This design was run with modified .lib files in place of the original ASAP7 PDK's. Gate delays, capacitances and power were changed (see the excerpt below), so these are not the results of the original ASAP7. The PDK's .lef, .gds and wire RC files are unchanged.

$ cat src/rtl/seg_display_scanner.sv
// Multiplexed N-digit 7-segment display scanner with double-buffered display data.
// One digit is lit per slot. Each slot starts with a blank gap to prevent ghosting.
module seg_display_scanner #(
    parameter int unsigned NUM_DIGITS = 6,
    parameter int unsigned SCAN_DIV   = 50000,
    parameter int unsigned GAP_CYCLES = 500
) (
    input  logic                      Clock,
    input  logic                      Reset,
    input  logic                      WrEn,
    input  logic [4*NUM_DIGITS-1:0]   WrData,
    input  logic [NUM_DIGITS-1:0]     DpMask,
    input  logic [NUM_DIGITS-1:0]     BlankMask,
    output logic [7:0]                Segment,
    output logic [NUM_DIGITS-1:0]     Digital,
    output logic                      FrameDone
);

    localparam int unsigned DATA_W = 4 * NUM_DIGITS;
    localparam int unsigned CNT_W  = $clog2(SCAN_DIV);
    localparam int unsigned IDX_W  = (NUM_DIGITS > 1) ? $clog2(NUM_DIGITS) : 1;

    typedef enum logic {
        GAP   = 1'b0,
        DRIVE = 1'b1
    } state_t;

    state_t                  state_q, state_d;
    logic [CNT_W-1:0]        cnt_q, cnt_d;
    logic [IDX_W-1:0]        idx_q, idx_d;
    logic [DATA_W-1:0]       pend_data_q, pend_data_d;
    logic [NUM_DIGITS-1:0]   pend_dp_q, pend_dp_d;
    logic [NUM_DIGITS-1:0]   pend_blank_q, pend_blank_d;
    logic [DATA_W-1:0]       act_data_q, act_data_d;
    logic [NUM_DIGITS-1:0]   act_dp_q, act_dp_d;
    logic [NUM_DIGITS-1:0]   act_blank_q, act_blank_d;
    logic [7:0]              seg_q, seg_d;
    logic [NUM_DIGITS-1:0]   dig_q, dig_d;
    logic                    frame_done_q, frame_done_d;

    logic                    cnt_wrap_c;
    logic                    frame_end_c;
    logic [3:0]              nib_c;
    logic                    dp_sel_c;
    logic                    blank_sel_c;

    // Active-high g..a segment pattern for a hex nibble
    function automatic logic [6:0] hex_to_seg(input logic [3:0] h);
        logic [6:0] p;
        case (h)
            4'h0: p = 7'h3F;
            4'h1: p = 7'h06;
            4'h2: p = 7'h5B;
            4'h3: p = 7'h4F;
            4'h4: p = 7'h66;
            4'h5: p = 7'h6D;
            4'h6: p = 7'h7D;
            4'h7: p = 7'h07;
            4'h8: p = 7'h7F;
            4'h9: p = 7'h6F;
            4'hA: p = 7'h77;
            4'hB: p = 7'h7C;
            4'hC: p = 7'h39;
            4'hD: p = 7'h5E;
            4'hE: p = 7'h79;
            default: p = 7'h71;
        endcase
        return p;
    endfunction

    // Select the current digit's nibble and mask bits from the active buffer
    always_comb begin
        nib_c       = 4'h0;
        dp_sel_c    = 1'b0;
        blank_sel_c = 1'b1;
        for (int i = 0; i < int'(NUM_DIGITS); i++) begin
            if (IDX_W'(i) == idx_q) begin
                nib_c       = act_data_q[4*i +: 4];
                dp_sel_c    = act_dp_q[i];
                blank_sel_c = act_blank_q[i];
            end
        end
    end

    always_comb begin
        cnt_wrap_c   = (cnt_q == CNT_W'(SCAN_DIV - 1));
        frame_end_c  = cnt_wrap_c && (idx_q == IDX_W'(NUM_DIGITS - 1));

        state_d      = state_q;
        cnt_d        = cnt_q + CNT_W'(1);
        idx_d        = idx_q;
        pend_data_d  = pend_data_q;
        pend_dp_d    = pend_dp_q;
        pend_blank_d = pend_blank_q;
        act_data_d   = act_data_q;
        act_dp_d     = act_dp_q;
        act_blank_d  = act_blank_q;
        seg_d        = 8'hFF;
        dig_d        = '1;
        frame_done_d = 1'b0;

        if (cnt_wrap_c) begin
            cnt_d = '0;
            idx_d = (idx_q == IDX_W'(NUM_DIGITS - 1)) ? '0 : idx_q + IDX_W'(1);
        end

        case (state_q)
            GAP:   if (cnt_q == CNT_W'(GAP_CYCLES - 1)) state_d = DRIVE;
            DRIVE: if (cnt_wrap_c)                      state_d = GAP;
        endcase

        if (WrEn) begin
            pend_data_d  = WrData;
            pend_dp_d    = DpMask;
            pend_blank_d = BlankMask;
        end

        // A write on the boundary cycle bypasses pending so it shows this frame
        if (frame_end_c) begin
            act_data_d   = WrEn ? WrData    : pend_data_q;
            act_dp_d     = WrEn ? DpMask    : pend_dp_q;
            act_blank_d  = WrEn ? BlankMask : pend_blank_q;
            frame_done_d = 1'b1;
        end

        if (state_q == DRIVE) begin
            dig_d = ~(NUM_DIGITS'(1) << idx_q);
            seg_d = blank_sel_c ? 8'hFF : ~{dp_sel_c, hex_to_seg(nib_c)};
        end
    end

    always_ff @(posedge Clock or negedge Reset) begin
        if (!Reset) begin
            state_q      <= GAP;
            cnt_q        <= '0;
            idx_q        <= '0;
            pend_data_q  <= '0;
            pend_dp_q    <= '0;
            pend_blank_q <= '1;
            act_data_q   <= '0;
            act_dp_q     <= '0;
            act_blank_q  <= '1;
            seg_q        <= 8'hFF;
            dig_q        <= '1;
            frame_done_q <= 1'b0;
        end else begin
            state_q      <= state_d;
            cnt_q        <= cnt_d;
            idx_q        <= idx_d;
            pend_data_q  <= pend_data_d;
            pend_dp_q    <= pend_dp_d;
            pend_blank_q <= pend_blank_d;
            act_data_q   <= act_data_d;
            act_dp_q     <= act_dp_d;
            act_blank_q  <= act_blank_d;
            seg_q        <= seg_d;
            dig_q        <= dig_d;
            frame_done_q <= frame_done_d;
        end
    end

    assign Segment   = seg_q;
    assign Digital   = dig_q;
    assign FrameDone = frame_done_q;

endmodule

$ cat config.mk
export PLATFORM = asap7
export DESIGN_NAME = seg_display_scanner
export DESIGN_NICKNAME = d
export VERILOG_FILES = /design/src/rtl/seg_display_scanner.sv
export SDC_FILE = /design/constraint.sdc
export NUM_CORES = 1
export LEC_CHECK = 0
export BUFFER_PORTS_ARGS = -buffer_cell BUFx2_ASAP7_75t_R
export CORE_MARGIN = 1
export CORE_UTILIZATION = 54
export CORNER = TC
export DETAILED_ROUTE_END_ITERATION = 8
export GPL_ROUTABILITY_DRIVEN = 1
export GPL_TIMING_DRIVEN = 1
export PLACE_DENSITY = 0.78
export SLEW_MARGIN = 20
export SYNTH_ARGS = -nofsm -noshare
export SYNTH_HDL_FRONTEND = slang
export SYNTH_SLANG_ARGS = --single-unit
export TC_NLDM_LIB_FILES = /design/modified/asap7sc7p5t_AO_RVT_TT_nldm_211120.lib /design/modified/asap7sc7p5t_INVBUF_RVT_TT_nldm_220122.lib /design/modified/asap7sc7p5t_OA_RVT_TT_nldm_211120.lib /design/modified/asap7sc7p5t_SIMPLE_RVT_TT_nldm_211120.lib /design/modified/asap7sc7p5t_SEQ_RVT_TT_nldm_220123.lib
$ cat constraint.sdc
# times in ps, capacitances in fF
create_clock -name Clock -period 315 [get_ports Clock]
set_input_delay 63 -clock Clock [delete_from_list [all_inputs] [get_ports Clock]]
set_output_delay 63 -clock Clock [all_outputs]
set_load 2 [all_outputs]
$ cat asap7_excerpts/config.mk
# Excerpt of asap7/config.mk
# The design's config.mk overrides what is set with ?=.
export DONT_USE_CELLS          = *x1p*_ASAP7* *xp*_ASAP7*
export DONT_USE_CELLS          += SDF* ICG*
export PLACE_DENSITY ?= 0.60
export MIN_ROUTING_LAYER       ?= M2
export MIN_CLK_ROUTING_LAYER   ?= M4
export MAX_ROUTING_LAYER       ?= M7
$ cat asap7_excerpts/tech.lef
# Excerpt of asap7/lef/asap7_tech_1x_201209.lef
LAYER M2
  TYPE ROUTING ;
  DIRECTION HORIZONTAL ;
  WIDTH 0.018 ;
  PITCH 0.045 0.036 ;
END M2
LAYER M3
  TYPE ROUTING ;
  DIRECTION VERTICAL ;
  PITCH 0.036 ;
  WIDTH 0.018 ;
END M3
LAYER M4
  TYPE ROUTING ;
  DIRECTION HORIZONTAL ;
  PITCH 0.048 ;
  WIDTH 0.024 ;
END M4
LAYER M5
  TYPE ROUTING ;
  DIRECTION VERTICAL ;
  PITCH 0.048 ;
  WIDTH 0.024 ;
END M5
LAYER M6
  TYPE ROUTING ;
  DIRECTION HORIZONTAL ;
  PITCH 0.064 ;
  WIDTH 0.032 ;
END M6
LAYER M7
  TYPE ROUTING ;
  DIRECTION VERTICAL ;
  PITCH 0.064 ;
  WIDTH 0.032 ;
  TYPE ROUTING ;
  DIRECTION VERTICAL ;
END M7
# Excerpt of asap7/lef/asap7sc7p5t_28_R_1x_220121a.lef
SITE asap7sc7p5t
  CLASS CORE ;
  SIZE 0.054 BY 0.270 ;
END asap7sc7p5t
$ cat asap7_excerpts/setRC.tcl
# Excerpt of asap7/setRC.tcl
# kohm/um and fF/um, for estimates until the routed wires are extracted.
set_layer_rc -layer M2 -resistance 4.62311E-02 -capacitance 1.84542E-01
set_layer_rc -layer M3 -resistance 3.63251E-02 -capacitance 1.53955E-01
set_layer_rc -layer M4 -resistance 2.03083E-02 -capacitance 1.89434E-01
set_layer_rc -layer M5 -resistance 1.93005E-02 -capacitance 1.71593E-01
set_layer_rc -layer M6 -resistance 1.18619E-02 -capacitance 1.76146E-01
set_layer_rc -layer M7 -resistance 1.25311E-02 -capacitance 1.47030E-01
set_wire_rc -signal -resistance 3.23151E-02 -capacitance 1.73323E-01
set_wire_rc -clock -resistance 5.13971E-02 -capacitance 1.44549E-01
$ cat asap7_excerpts/modified/cells.lib
/* modified .lib: these are not the original PDK's values */
/* Excerpt of the modified library that the flow read. It holds, for a selection of cell families,
   the type with the most total area after synthesis (run 1). Some cells of the worst setup path
   after synthesis (run 1) are included. Some of that path's arcs have their delay table, with only
   the index points near the path's slews and loads. Where several tables fit an arc's edges, the
   slowest sets its delay; tables that set no delay on this path are left out. The other tables are
   samples, cut to their first index points. All files have the units and conditions of the first.
   Other cells, attributes and tables are omitted. */
/* /design/modified/asap7sc7p5t_AO_RVT_TT_nldm_211120.lib (modified) */
library (asap7sc7p5t_AO_RVT_TT_nldm_211120) {
  delay_model : table_lookup;
  capacitive_load_unit (1,ff);
  leakage_power_unit : "1pW";
  time_unit : "1ps";
  voltage_unit : "1V";
  nom_voltage : 0.7;
  lu_table_template (delay_template_7x7_x1) {
    variable_1 : input_net_transition;
    variable_2 : total_output_net_capacitance;
  }
  cell (AO21x1_ASAP7_75t_R) {
    area : 0.08748;
    leakage_power () {
      value : 48.5332;
    }
    pin (Y) {
      direction : output;
      function : "(A1 * A2) + (B)";
      max_capacitance : 46.08;
      timing () {
        related_pin : "A1";
        timing_sense : positive_unate;
        timing_type : combinational;
        cell_rise (delay_template_7x7_x1) {
          index_1 ("5, 10, 20");
          index_2 ("0.72, 1.44");
          values ( \
            "20.3625, 24.3591", \
            "21.7155, 25.7102", \
            "24.2008, 28.1998" \
          );
        }
      }
    }
    pin (A1) {
      direction : input;
      capacitance : 0.44482;
    }
    pin (A2) {
      direction : input;
      capacitance : 0.456016;
    }
    pin (B) {
      direction : input;
      capacitance : 0.45659;
    }
  }
}
/* /design/modified/asap7sc7p5t_INVBUF_RVT_TT_nldm_220122.lib (modified) */
library (asap7sc7p5t_INVBUF_RVT_TT_nldm_211120) {
  lu_table_template (delay_template_7x7_x1) {
    variable_1 : input_net_transition;
    variable_2 : total_output_net_capacitance;
  }
  cell (BUFx2_ASAP7_75t_R) {
    area : 0.0729;
    leakage_power () {
      value : 55.9347;
    }
    pin (Y) {
      direction : output;
      function : "A";
      max_capacitance : 92.16;
      timing () {
        related_pin : "A";
        timing_sense : positive_unate;
        timing_type : combinational;
        cell_fall (delay_template_7x7_x1) {
          index_1 ("5, 10, 20, 40");
          index_2 ("2.88, 5.76");
          values ( \
            "14.632, 18.2107", \
            "15.7928, 19.3719", \
            "18.237, 21.7705", \
            "22.7267, 26.3199" \
          );
        }
      }
    }
    pin (A) {
      direction : input;
      capacitance : 0.438109;
    }
  }
  cell (INVx1_ASAP7_75t_R) {
    area : 0.04374;
    leakage_power () {
      value : 17.9056;
    }
    pin (Y) {
      direction : output;
      function : "!A";
      max_capacitance : 46.08;
      timing () {
        related_pin : "A";
        timing_sense : negative_unate;
        timing_type : combinational;
        cell_rise (delay_template_7x7_x1) {
          index_1 ("5, 10");
          index_2 ("0.72, 1.44, 2.88");
          values ( \
            "7.32158, 10.4317, 16.51", \
            "9.22132, 12.3129, 18.3517" \
          );
        }
      }
    }
    pin (A) {
      direction : input;
      capacitance : 0.557935;
    }
  }
}
/* /design/modified/asap7sc7p5t_OA_RVT_TT_nldm_211120.lib (modified) */
library (asap7sc7p5t_OA_RVT_TT_nldm_211120) {
  lu_table_template (delay_template_7x7_x1) {
    variable_1 : input_net_transition;
    variable_2 : total_output_net_capacitance;
  }
  power_lut_template (power_template_7x7_x1) {
    variable_1 : input_transition_time;
    variable_2 : total_output_net_capacitance;
  }
  cell (OA21x2_ASAP7_75t_R) {
    area : 0.10206;
    leakage_power () {
      value : 92.4674;
    }
    pin (Y) {
      direction : output;
      function : "(A1 * B) + (A2 * B)";
      max_capacitance : 92.16;
      timing () {
        related_pin : "B";
        timing_sense : positive_unate;
        timing_type : combinational;
        when : "(A1 * !A2)";
        cell_rise (delay_template_7x7_x1) {
          index_1 ("5, 10, 20");
          index_2 ("1.44, 2.88");
          values ( \
            "15.4729, 18.0841", \
            "16.29, 18.8999", \
            "17.915, 20.5208" \
          );
        }
      }
      internal_power () {
        related_pin : "B";
        when : "(!A1 * A2)";
        rise_power (power_template_7x7_x1) {
          index_1 ("5, 10");
          index_2 ("1.44, 2.88");
          values ( \
            "0.125291, 0.131346", \
            "0.12262, 0.128492" \
          );
        }
      }
    }
    pin (A1) {
      direction : input;
      capacitance : 0.499216;
    }
    pin (A2) {
      direction : input;
      capacitance : 0.526402;
    }
    pin (B) {
      direction : input;
      capacitance : 0.515389;
    }
  }
}
/* /design/modified/asap7sc7p5t_SIMPLE_RVT_TT_nldm_211120.lib (modified) */
library (asap7sc7p5t_SIMPLE_RVT_TT_nldm_211120) {
  lu_table_template (delay_template_7x7_x1) {
    variable_1 : input_net_transition;
    variable_2 : total_output_net_capacitance;
  }
  power_lut_template (power_template_7x7_x1) {
    variable_1 : input_transition_time;
    variable_2 : total_output_net_capacitance;
  }
  cell (AND2x2_ASAP7_75t_R) {
    area : 0.08748;
    leakage_power () {
      value : 61.4123;
    }
    pin (Y) {
      direction : output;
      function : "(A * B)";
      max_capacitance : 92.16;
      timing () {
        related_pin : "A";
        timing_sense : positive_unate;
        timing_type : combinational;
        cell_rise (delay_template_7x7_x1) {
          index_1 ("5, 10, 20");
          index_2 ("1.44, 2.88, 5.76");
          values ( \
            "14.7162, 17.4298, 22.1446", \
            "15.6335, 18.339, 23.0719", \
            "17.3819, 20.0827, 24.8035" \
          );
        }
      }
    }
    pin (A) {
      direction : input;
      capacitance : 0.401161;
    }
    pin (B) {
      direction : input;
      capacitance : 0.436847;
    }
  }
  cell (MAJx2_ASAP7_75t_R) {
    area : 0.13122;
    leakage_power () {
      value : 76.69;
    }
    pin (Y) {
      direction : output;
      function : "(A * B) + (A * C) + (B * C)";
      max_capacitance : 92.16;
      timing () {
        related_pin : "A";
        timing_sense : positive_unate;
        timing_type : combinational;
        cell_rise (delay_template_7x7_x1) {
          index_1 ("5, 10");
          index_2 ("1.44, 2.88, 5.76");
          values ( \
            "16.5729, 19.5138, 24.507", \
            "17.7011, 20.6361, 25.6291" \
          );
        }
      }
    }
    pin (A) {
      direction : input;
      capacitance : 0.555785;
    }
    pin (B) {
      direction : input;
      capacitance : 1.04877;
    }
    pin (C) {
      direction : input;
      capacitance : 0.891879;
    }
  }
  cell (NAND2x1_ASAP7_75t_R) {
    area : 0.08748;
    leakage_power () {
      value : 39.2313;
    }
    pin (Y) {
      direction : output;
      function : "(!A) + (!B)";
      max_capacitance : 46.08;
      timing () {
        related_pin : "B";
        timing_sense : negative_unate;
        timing_type : combinational;
        cell_rise (delay_template_7x7_x1) {
          index_1 ("10, 20, 40");
          index_2 ("0.72, 1.44");
          values ( \
            "10.6701, 13.827", \
            "13.9738, 17.6189", \
            "18.6647, 23.6379" \
          );
        }
      }
      internal_power () {
        related_pin : "B";
        rise_power (power_template_7x7_x1) {
          index_1 ("5, 10");
          index_2 ("0.72, 1.44, 2.88");
          values ( \
            "0.114398, 0.118949, 0.122634", \
            "0.109898, 0.113463, 0.117587" \
          );
        }
      }
    }
    pin (A) {
      direction : input;
      capacitance : 0.980281;
    }
    pin (B) {
      direction : input;
      capacitance : 0.980428;
    }
  }
  cell (NOR2x1_ASAP7_75t_R) {
    area : 0.08748;
    leakage_power () {
      value : 59.0852;
    }
    pin (Y) {
      direction : output;
      function : "(!A * !B)";
      max_capacitance : 46.08;
      timing () {
        related_pin : "A";
        timing_sense : negative_unate;
        timing_type : combinational;
        cell_rise (delay_template_7x7_x1) {
          index_1 ("5, 10, 20");
          index_2 ("0.72, 1.44, 2.88");
          values ( \
            "8.9263, 11.6247, 16.9406", \
            "10.3724, 13.0921, 18.4357", \
            "12.6685, 15.6948, 21.067" \
          );
        }
      }
    }
    pin (A) {
      direction : input;
      capacitance : 0.971319;
    }
    pin (B) {
      direction : input;
      capacitance : 0.986665;
    }
  }
  cell (OR3x1_ASAP7_75t_R) {
    area : 0.08748;
    leakage_power () {
      value : 39.5146;
    }
    pin (Y) {
      direction : output;
      function : "(A) + (B) + (C)";
      max_capacitance : 46.08;
    }
    pin (A) {
      direction : input;
      capacitance : 0.514613;
    }
    pin (B) {
      direction : input;
      capacitance : 0.481164;
    }
    pin (C) {
      direction : input;
      capacitance : 0.481413;
    }
  }
  cell (OR4x1_ASAP7_75t_R) {
    area : 0.10206;
    pin (Y) {
      direction : output;
      function : "(A) + (B) + (C) + (D)";
      max_capacitance : 46.08;
      timing () {
        related_pin : "D";
        timing_sense : positive_unate;
        timing_type : combinational;
        cell_fall (delay_template_7x7_x1) {
          index_1 ("20, 40, 80, 160");
          index_2 ("0.72, 1.44");
          values ( \
            "39.549, 43.6281", \
            "42.9612, 47.0284", \
            "47.8582, 52.0525", \
            "54.7942, 59.236" \
          );
        }
      }
    }
    pin (A) {
      direction : input;
      capacitance : 0.518672;
    }
    pin (B) {
      direction : input;
      capacitance : 0.480114;
    }
    pin (C) {
      direction : input;
      capacitance : 0.476566;
    }
    pin (D) {
      direction : input;
      capacitance : 0.493492;
    }
  }
  cell (TIEHIx1_ASAP7_75t_R) {
    area : 0.04374;
    leakage_power () {
      value : 0.403343;
    }
    pin (H) {
      direction : output;
      function : "1";
    }
  }
  cell (XNOR2x2_ASAP7_75t_R) {
    area : 0.16038;
    leakage_power () {
      value : 170.307;
    }
    pin (Y) {
      direction : output;
      function : "(A * B) + (!A * !B)";
      max_capacitance : 92.16;
      timing () {
        related_pin : "A";
        timing_sense : positive_unate;
        timing_type : combinational;
        when : "B";
        cell_rise (delay_template_7x7_x1) {
          index_1 ("5, 10, 20");
          index_2 ("1.44, 2.88, 5.76");
          values ( \
            "14.7471, 17.2359, 21.5099", \
            "15.5247, 18.0131, 22.288", \
            "17.0386, 19.5188, 23.7778" \
          );
        }
      }
    }
    pin (A) {
      direction : input;
      capacitance : 0.894843;
    }
    pin (B) {
      direction : input;
      capacitance : 0.86512;
    }
  }
}
/* /design/modified/asap7sc7p5t_SEQ_RVT_TT_nldm_220123.lib (modified) */
library (asap7sc7p5t_SEQ_RVT_TT_nldm_220123) {
  lu_table_template (delay_template_7x7) {
    variable_1 : input_net_transition;
    variable_2 : total_output_net_capacitance;
  }
  power_lut_template (passive_power_template_7x1) {
    variable_1 : input_transition_time;
  }
  cell (DFFASRHQNx1_ASAP7_75t_R) {
    area : 0.37908;
    leakage_power () {
      value : 138.506;
    }
    pin (QN) {
      direction : output;
      function : "IQN";
      max_capacitance : 46.08;
      timing () {
        related_pin : "CLK";
        timing_sense : non_unate;
        timing_type : rising_edge;
        cell_fall (delay_template_7x7) {
          index_1 ("5, 10");
          index_2 ("2.88, 5.76");
          values ( \
            "77.9707, 93.5485", \
            "79.9767, 95.5544" \
          );
        }
      }
    }
    pin (CLK) {
      direction : input;
      capacitance : 0.402722;
      internal_power () {
        when : "(!D * !RESETN * !SETN * !QN)";
        rise_power (passive_power_template_7x1) {
          index_1 ("5, 10, 20");
          values ( \
            "0.19225, 0.190158, 0.186644" \
          );
        }
      }
    }
    pin (D) {
      direction : input;
      capacitance : 0.488661;
    }
    pin (RESETN) {
      direction : input;
      capacitance : 0.643617;
    }
    pin (SETN) {
      direction : input;
      capacitance : 0.939122;
    }
    ff (IQN,IQNN) {
      clear : "!SETN";
      clocked_on : "CLK";
      next_state : "!D";
      preset : "!RESETN";
    }
  }
}
(results with the modified .lib)
* Cells and area after synthesis (run 1), for the excerpt's cell types
** Instances and area
- DFFASRHQNx1 :: number 107, area of all instances 40.562 µm²
- OA21x2 :: number 71, area of all instances 7.246 µm²
- NAND2x1 :: number 73, area of all instances 6.386 µm²
- BUFx2 :: number 30, area of all instances 2.187 µm²
- OR3x1 :: number 25, area of all instances 2.187 µm²
- INVx1 :: number 40, area of all instances 1.750 µm²
- NOR2x1 :: number 16, area of all instances 1.400 µm²
- AND2x2 :: number 15, area of all instances 1.312 µm²
- AO21x1 :: number 15, area of all instances 1.312 µm²
- XNOR2x2 :: number 7, area of all instances 1.123 µm²
- OR4x1 :: number 5, area of all instances 0.510 µm²
- MAJx2 :: number 1, area of all instances 0.131 µm²
- TIEHIx1 :: number 1, area of all instances 0.044 µm²
- other types (23) :: number 66, area of all instances 8.267 µm²
- total :: number 472, area of all instances 74.416 µm²

* Cell delays on the worst setup path before layout (run 1)
Ideal clock, no wire load.
** Start of the path
- Path kind :: reg2reg
- Clock arrival at the launching flip-flop :: 0.0 ps
** Arcs
- DFFASRHQNx1 :: timing arc CLK to QN, transitions rise to fall, input slew 0.0 ps, fanout 5, load capacitance 3.33 fF, arc delay 78.4 ps
- OR4x1 :: timing arc D to Y, transitions fall to fall, input slew 47.6 ps, fanout 1, load capacitance 0.44 fF, arc delay 42.3 ps
- BUFx2 :: timing arc A to Y, transitions fall to fall, input slew 12.3 ps, fanout 7, load capacitance 4.56 fF, arc delay 18.4 ps
- OR5x1 :: timing arc E to Y, transitions fall to fall, input slew 13.5 ps, fanout 1, load capacitance 0.44 fF, arc delay 45.4 ps
- OR5x1 :: timing arc E to Y, transitions fall to fall, input slew 14.1 ps, fanout 4, load capacitance 2.30 fF, arc delay 56.2 ps
- OR2x2 :: timing arc A to Y, transitions fall to fall, input slew 27.7 ps, fanout 1, load capacitance 0.99 fF, arc delay 28.0 ps
- BUFx6f :: timing arc A to Y, transitions fall to fall, input slew 10.1 ps, fanout 6, load capacitance 4.74 fF, arc delay 13.1 ps
- BUFx4f :: timing arc A to Y, transitions fall to fall, input slew 6.9 ps, fanout 10, load capacitance 8.48 fF, arc delay 16.1 ps
- NAND2x1 :: timing arc B to Y, transitions fall to rise, input slew 12.8 ps, fanout 1, load capacitance 0.52 fF, arc delay 10.7 ps
- OA21x2 :: timing arc B to Y, transitions rise to rise, input slew 18.3 ps, fanout 1, load capacitance 0.49 fF, arc delay 15.9 ps
** End of the path
- Data arrival time :: 324.5 ps
- Data required time :: 293.7 ps
- Setup slack :: -30.7 ps

(results with the modified .lib)
==> results_dict.tcl, run 1 <==
set metrics [dict create \
    synth.avg_cell_area_um2 0.158 \
    postCtsHoldBufs 0 \
    floorplan.die.height_um 13.7 \
    yosys_register_bits 107 \
    cts_made_buffers 9 \
    placement.setup.worst_slack_ps 8.35 \
    grt_util_m4_pct 2.33 \
    grt_pass1_vias 4348 \
    die_w_um 13.7 \
    crit_type "flop to flop" \
    vias 4794 \
    critPathRequiredTime_ps 339 \
    clkPwrFrac_pct 41.3 \
    comb_power_share_pct 10.6 \
    numClockSinks 107 \
    finalNetCount 674 \
    synth_async_sr_flop_share_pct 100 \
    cp_max_fo 23 \
    synthFlopType "DFFASRHQNx1" \
    floorplan.io_pins 54 \
    wl_mm 1.28 \
    final_cell_mix "107 x DFFASRHQNx1, 107 x TIEHIx1, 71 x OA21x2" \
    reg2reg_from "cnt_q[0]" \
    grt-busiest-layer "M2" \
    detailedRoute.firstIterationViolations 133 \
    leakage_nw 31.6 \
    worst_skew_pair.late_latency_ps 43 \
    antenna-diode-count 0 \
    floorplan.die_area_um2 189 \
    grt_use_m2_pct 20.3 \
    first_pass_iters 4 \
    peakVddDrop_mv 2.42 \
    global_route.overflow_total 0 \
    place.port_buffers 53 \
    cell_internal_power_w 0.000303 \
    timing.max_cap.violations 0 \
    worstSetupEndpointType "flop" \
    clock_path_buffers 2 \
    clockRootBuffer "BUFx4" \
    synth_area_um2 74.4 \
    final-hold-violation-count 0 \
    filler_cell_count 678 \
    post-route-drc-count 0 \
    layout_worst_path_cycle_share_pct 98.7 \
    max-slew-margin-rel_pct 56.4 \
    hp-class "primary input to async pin" \
    synth_sequential_area_ratio_pct 54.5 \
    synth.yosys.warnings 1 \
    worst_pin_slew_ps 139 \
    rows 43 \
    skew_ps 2.69 \
    grt_start_max_net_pins 108 \
    final_cell_utilization_of_the_core_pct 64.9 \
    cellPowerDensity_nw_per_um2 5180 \
    result_of_the_run "completed" \
    report.final.slew_viol_count 0 \
    post-place-cells 708 \
    setup_viol_count_final 0 \
    syn-instance-count 472 \
    overall_routing_resource_usage_pct 8.41 \
    initial_utilization_pct 55.0 \
    setup_repair_after_global_routing_missed_its_margin "no" \
    netlist-cell-type-count 36 \
    overall_power_after_layout_w 0.000455 \
    viasPerCell 6.60 \
    timing.fmax_ghz 3.21 \
    core-area_um2 135 \
    postLayoutSetupSlackWorst_ps 3.95 \
    stdcell_count 726 \
    routed_wirelength_normalized_by_instance_count_um 1.76 \
    crit_path_start "cnt_q[0]" \
    switchingPower_w 0.000153 \
    worst_ep_arrival_time_ps 335 \
    cts_tree "done" \
    pwr-share-seq_pct 48.1 \
    worst_setup_path_start_kind "flop" \
    clkTransAtPathRegs_ps 18 \
    grt_first_pass_wirelength_mm 2.08 \
    m3_usage_grt_pct 15.8 \
    final.min_clock_period_ps 311 \
    layout_cell_share_with_drive_strength_beyond_1_pct 35.3 \
    power.switching_fraction_pct 33.5 \
    area_delta_synth_final_pct 18.0 \
    drtAntennaViolNets 0 \
    dpl.hpwl_um 929 \
    gp_congestion 0.571 \
    cts-htree-levels 3 \
]
## worst paths after layout
path | end | cells after the start | slack [ps]
worst max-delay path | act_data_q[13] | 7 | 4
worst min-delay path | pend_data_q[15] | 2 | 25
worst max register to register | act_data_q[13] | 7 | 4
worst min register to register | act_data_q[17] | 1 | 65
max in group asynchronous | pend_blank_q[0] | 2 | 207
min in group Clock | pend_data_q[3] | 2 | 28
## metal layers
layer	wire (um)	up-vias
M1	-	1782
M2	503	2715
M3	622	255
M4	106	40
M5	42	2
M6	0	0
M7	0	-
## final cells by class
cell class                      count  area (um^2)  area share [%]
Clock buffer                       14         1.46            1.66
Timing Repair Buffer               81         6.66            7.59
Sequential cell                   107         40.6            46.2
Tap cell                           86         2.51            2.86
Tie cell                          107         4.68            5.33
Inverter                           41         1.82            2.08
Clock inverter                      2        0.204           0.232
Multi-Input combinational cell    288         29.9            34.1
## cell usage after synthesis (all sizes together), types with 6 or more instances
cell	n	share of area (%)
AND2	15	1.8
AND3	6	0.71
AND4	6	0.82
AO21	15	1.8
AOI21	7	1.1
BUF	35	3.8
DFFASRHQN	107	55
INV	41	2.4
NAND2	73	8.6
NOR2	16	1.9
OA21	71	9.7
OR3	25	2.9
XNOR2	7	1.5
## power by group through the flow
stage	clock [W]	combinational (W)	sequential [W]
after floorplan	0	0.0000314	0.000224
after CTS	0.000191	0.0000481	0.000219
final	0.000188	0.0000480	0.000219
after global placement	0	0.0000469	0.000224
after detailed placement	0	0.0000478	0.000225
after global routing	0.000203	0.0000519	0.000220
## critical path: stages, from the launching register on
cell         delay (ps)
DFFASRHQNx1          70
OR4x1                44
OR5x1                37
OR5x1                46
OR2x2                34
BUFx10               22
NAND2x1              15
OA21x2               16
## flip-flops by register name, indices dropped and copies added, names as in the netlist, 6 cells and up
signal and flops:
pend_blank_q 6, act_dp_q 6, cnt_q 16, pend_data_q 24, act_data_q 24, pend_dp_q 6, Digital 6, Segment 8
act_blank_q 6
## kinds of logic after synthesis
logic type                 count (synthesis)  share of synthesized area (%)
and+or+nand+nor                          155                           18.6
adders and majority gates                  1                          0.176
AOI/OAI and AO/OA                        120                           17.8
DFF                                      107                           54.5
buffers and inverters                     76                           6.23
xor gates and xnor gates                  12                           2.59
other                                      1                         0.0588
## what timing repair did
item / in CTS / in global routing
setup endpoints to repair: 0 / 9
resized for setup: 0 / 1
setup buffers: 0 / 2
## metrics by stage
stage / cell area, um^2 / TNS, ps / hold slack [ps]
6_report: 87.8 / 0 / 25.4
5_1_grt: 87.8 / 0 / 23.2
4_1_cts: 87.6 / 0 / 27.2
3_5_place_dp: 85.9 / 0 / 65.6
3_3_place_gp: 85.9 / 0 / 64.3
2_1_floorplan: 80.3 / -489 / 32.1
No activity file was read; power rests on OpenSTA's default activity.
==> run 2, diff against run 1 <==
Settings changed: CORE_UTILIZATION 54 to 59, CTS_CLUSTER_DIAMETER set to 10, PLACE_DENSITY 0.78 to 0.81.
Clock period 315 ps to 340 ps, I/O delays scaled along.
(results with the modified .lib)
==> run 2 against run 1 <==
  * Total power shrank 3.8%
  * Combinational power shrank 6.2%
  * Register-to-register slack gained 3 ps
  * Sequential cell count is the same
==> results_dict.tcl, run 2 (synthesis gave the netlist of run 1 again) <==
set metrics [dict create \
    area_delta_synth_final_pct 16.2 \
    routed_wirelength_normalized_by_instance_count_um 1.71 \
    dpl.hpwl_um 911 \
    post-route-drc-count 0 \
    m3_length_um 598 \
    skew_ps 3.56 \
    setup_repair_after_global_routing_missed_its_margin "no" \
    timing.max_cap.violations 0 \
    cp_max_fo 39 \
    worst-r2r-setup-slack_ps 7 \
    cts_tree "done" \
    rows 41 \
    rr_endpoint "act_data_q[19]" \
    max-slew-margin-rel_pct 47.9 \
    layout_worst_path_cycle_share_pct 97.9 \
    setup_viol_count_final 0 \
    overall_routing_resource_usage_pct 8.71 \
    cts_made_buffers 9 \
    detailedRoute.firstIterationViolations 132 \
    vias 4754 \
    die_w_um 13.2 \
    viasPerCell 6.64 \
    filler_cell_count 631 \
    dpl-instance-area_um2 84.5 \
    worst_ep_arrival_time_ps 356 \
    grt_pass1_vias 4339 \
    grt_start_max_net_pins 69 \
    first_pass_iters 4 \
    leakage_nw 30.4 \
    reg.largest.list "act_data_q: 24 flops, pend_data_q: 24 flops, cnt_q: 16 flops" \
    hp-class "primary input to async pin" \
    route.m4.wl_um 135 \
    crit_path_start "cnt_q[1]" \
    layout_cell_share_with_drive_strength_beyond_1_pct 32.6 \
    clockRootBuffer "BUFx4" \
    grt_first_pass_wirelength_mm 2.03 \
    drtAntennaViolNets 0 \
    routedLengthm2_um 446 \
    worst_setup_path_start_kind "flop" \
    area_occupied_by_multi_input_gates_um2 29.2 \
    initial_utilization_pct 60.1 \
    floorplan.io_pins 54 \
    gp_congestion 0.556 \
    floorplan.die_area_um2 175 \
    cts_resized 0 \
    cts_post_setup_buffers_inserted 0 \
    floorplan.die.height_um 13.2 \
    antenna-diode-count 0 \
    final_cell_mix "107 x DFFASRHQNx1, 107 x TIEHIx1, 73 x NAND2x1" \
    critPathRequiredTime_ps 363 \
    crit_type "flop to flop" \
    numClockSinks 107 \
    worstRegToRegCells 7 \
    postCtsHoldBufs 0 \
    wl_mm 1.22 \
    worst_pin_slew_ps 167 \
    result_of_the_run "completed" \
    timing.fmax_ghz 3.00 \
    place.port_buffers 53 \
    cts-htree-levels 3 \
    finalNetCount 668 \
    non_filler_cell_area_final_um2 86.5 \
    worst_skew_pair.late_latency_ps 43 \
    core-area_um2 124 \
    accumulated_negative_setup_slack_ps 0 \
    report.final.slew_viol_count 0 \
    clock_path_buffers 2 \
    peakVddDrop_mv 5.20 \
    final-hold-violation-count 0 \
    clkTransAtPathRegs_ps 19 \
    worstSetupEndpointType "flop" \
    final.min_clock_period_ps 333 \
    global_route.overflow_total 0 \
    reg2reg_from "cnt_q[1]" \
    area.sequential_um2 40.6 \
    cellPowerDensity_nw_per_um2 5070 \
]
==> run 2: how the worst max path moves through the flow <==
stage | cells after the start | to
finish | 7 | act_data_q[19]
global route | 7 | act_data_q[11]
CTS | 7 | act_data_q[11]
detailed placement | 7 | act_data_q[11]
global placement | 7 | act_data_q[20]
floorplan | 9 | act_blank_q[0]
==> run 2: layout make-up <==
class	count	share of cell area, %
repair buffers	75	6.90
flip-flops and latches	107	46.9
multi-input cells	288	33.7
well taps	82	2.77
clock inverters	5	0.455
clock buffers	11	1.70
tie cells	107	5.41
inverters	41	2.11
==> run 2: where the power goes <==
group | internal [W] | switching [W] | total (W)
registers | 0.000197 | 0.00000540 | 0.000203
logic | 0.0000158 | 0.0000292 | 0.0000450
clock network | 0.0000782 | 0.000112 | 0.000190
total | 0.000291 | 0.000146 | 0.000438
==> run 2: layer usage <==
metal,GRT usage (%),part of all wire [%]
M2,21.0,37
M3,16.7,49
M4,2.50,11
M5,3.10,3.3
M6,0,0
M7,0,0
==> run 2: per-stage QoR <==
step / hold slack, ps / instances / worst slack, ps / power [W] / util (%)
detailed placement: 66.1 / 699 / 10.4 / 0.000253 / 68.3
floorplan: 37.1 / 578 / 0.283 / 0.000237 / -
global placement: 64.8 / 699 / 19.7 / 0.000252 / 68.3
CTS: 32.1 / 715 / 6.23 / 0.000439 / 69.8
finish: 31.5 / 716 / 6.98 / 0.000438 / 69.9
global route: 30.2 / 716 / 2.67 / 0.000453 / 69.9
==> run 2: worst max-delay path, cell delays in order (launching register included) <==
cell and delay [ps]:
DFFASRHQNx1 73, OR4x1 45, OR5x1 47, OR5x1 49, OR2x2 31, BUFx6f 20, NAND2x1 20, OA21x2 16
==> run 3, diff against run 2 <==
Settings changed: CORE_UTILIZATION 59 to 45, PLACE_DENSITY 0.81 to 0.65, REMOVE_ABC_BUFFERS set to 1, SLEW_MARGIN 20 to unset.
(results with the modified .lib)
==> run 3 against run 2 <==
  * Register-to-register slack better by 5 ps
  * Critical endpoint is now act_data_q[6]
  * Total power down 6.8%
  * Largest cell class unchanged
  * Wire length up 0.57%
  * Worst hold slack worse by 15 ps
  * Combinational power up 2%
  * Core utilization down 16 points
==> results_dict.tcl, run 3 (synthesis gave the netlist of run 1 again) <==
set metrics [dict create \
    m3_usage_grt_pct 13.5 \
    worst-r2r-setup-slack_ps 12 \
    grt_first_pass_wirelength_mm 2.04 \
    routed_wirelength_normalized_by_instance_count_um 1.68 \
    grt_util_m4_pct 1.80 \
    final.min_clock_period_ps 328 \
    detailedRoute.firstIterationViolations 120 \
    die_w_um 14.9 \
    place.port_buffers 53 \
    layout_cell_share_with_drive_strength_beyond_1_pct 33.0 \
    setup_viol_count_final 0 \
    clkPwrFrac_pct 39.1 \
    cts_resized 0 \
    cts_post_setup_buffers_inserted 0 \
    vias 4584 \
    worst_ep_arrival_time_ps 351 \
    switchingPower_w 0.000144 \
    clock_path_buffers 2 \
    final-hold-violation-count 0 \
    worst_pin_slew_ps 89.0 \
    final_cell_mix "107 x DFFASRHQNx1, 107 x TIEHIx1, 73 x NAND2x1" \
    max-slew-margin-rel_pct 72.2 \
    global_route.overflow_total 0 \
    cts_tree "done" \
    accumulated_negative_setup_slack_ps 0 \
    first_pass_iters 3 \
    leakage_nw 30.3 \
    cts_made_buffers 9 \
    postCtsHoldBufs 0 \
    wl_mm 1.23 \
    setup_repair_after_global_routing_missed_its_margin "no" \
    comb_power_share_pct 11.2 \
    overall_routing_resource_usage_pct 7.00 \
    power.switching_fraction_pct 35.2 \
    finalNetCount 671 \
    viasPerCell 6.27 \
    numClockSinks 107 \
    cell_internal_power_w 0.000264 \
    timing.fmax_ghz 3.05 \
    filler_cell_count 871 \
    worst_setup_path_start_kind "flop" \
    placement.setup.worst_slack_ps 17.6 \
    grt_start_max_net_pins 41 \
    rows 47 \
    layout_worst_path_cycle_share_pct 96.4 \
    crit_type "flop to flop" \
    peakVddDrop_mv 1.72 \
    clkTransAtPathRegs_ps 18 \
    pwr-share-seq_pct 49.7 \
    initial_utilization_pct 45.8 \
    grt_use_m2_pct 16.2 \
    grt_pass1_vias 4371 \
    floorplan.io_pins 54 \
    post-route-drc-count 0 \
    floorplan.die_area_um2 221 \
    cts-htree-levels 3 \
    hp-class "primary input to async pin" \
    floorplan.die.height_um 14.9 \
    result_of_the_run "completed" \
    postLayoutSetupSlackWorst_ps 12.4 \
    clockRootBuffer "BUFx4" \
    grt-busiest-layer "M2" \
    skew_ps 4.21 \
    worst_skew_pair.late_latency_ps 44 \
    reg.largest.list "act_data_q: 24 flops, pend_data_q: 24 flops, cnt_q: 16 flops" \
    timing.max_cap.violations 0 \
    gp_congestion 0.518 \
    report.final.slew_viol_count 0 \
    cp_max_fo 19 \
    drtAntennaViolNets 0 \
    worstSetupEndpointType "flop" \
    area_delta_synth_final_pct 16.6 \
    antenna-diode-count 0 \
    critPathRequiredTime_ps 363 \
    dpl.hpwl_um 931 \
    hold_slack_ps 16.7 \
    core-area_um2 162 \
    cellPowerDensity_nw_per_um2 4700 \
]
-- run 3: cell count changes in the layout (fill, tap and decap cells not counted) --
cell    change
INVx2       -1
BUFx3       +1
INVx3       +2
BUFx6f      +2
BUFx24      -1
BUFx2       +1
BUFx4f      -1
-- run 3: worst max-delay path, cell delays in order (launching register included) --
cell	delay, ps
DFFASRHQNx1	77
OR4x1	43
OR5x1	47
OR5x1	50
OR2x2	36
BUFx6f	20
NAND2x1	14
OA21x2	17
-- run 3: worst paths after layout --
path,from,endpoint,depth (start not counted)
worst max-delay path,cnt_q[3],act_data_q[6],7
worst min-delay path,Reset,pend_data_q[6],1
worst max register to register,cnt_q[3],act_data_q[6],7
worst min register to register,act_data_q[17],act_data_q[17],1
max in group asynchronous,Reset,cnt_q[15],3
min in group Clock,WrData[10],pend_data_q[10],2
-- run 3: power by group through the flow --
stage	clock, W	combinational [W]	sequential [W]
floorplan	0	0.0000270	0.000208
global placement	0	0.0000451	0.000208
detailed placement	0	0.0000455	0.000208
CTS	0.000164	0.0000457	0.000203
global route	0.000174	0.0000492	0.000203
finish	0.000160	0.0000457	0.000203
-- run 3: final cells by class --
type                       instances  area (um^2)  share of cell area (%)
clock buffer                      10        0.991                    1.14
multi-input combinational        288         29.2                    33.6
timing repair buffer              78         6.34                    7.31
inverter                          41         1.82                    2.10
clock inverter                     6        0.481                   0.554
sequential                       107         40.6                    46.7
tie                              107         4.68                    5.39
tap                               94         2.74                    3.16
-- run 3: metal layers --
metal	part of all wire (%)	vias to the layer above	routed length (um)
M2	40	2587	492
M4	6.2	43	76
M5	4.0	0	49
M1	-	1776	-
M3	50	178	609
M6	0	0	0
M7	0	-	0
-- run 3: per-stage QoR --
stage               instance area [um^2]  power (W)  util (%)  std cells
floorplan                           76.2   0.000235         -        543
global placement                    85.3   0.000253      52.5        715
detailed placement                  85.3   0.000254      52.5        715
CTS                                 86.8   0.000412      53.4        731
global route                        86.8   0.000426      53.4        731
finish                              86.8   0.000408      53.4        731
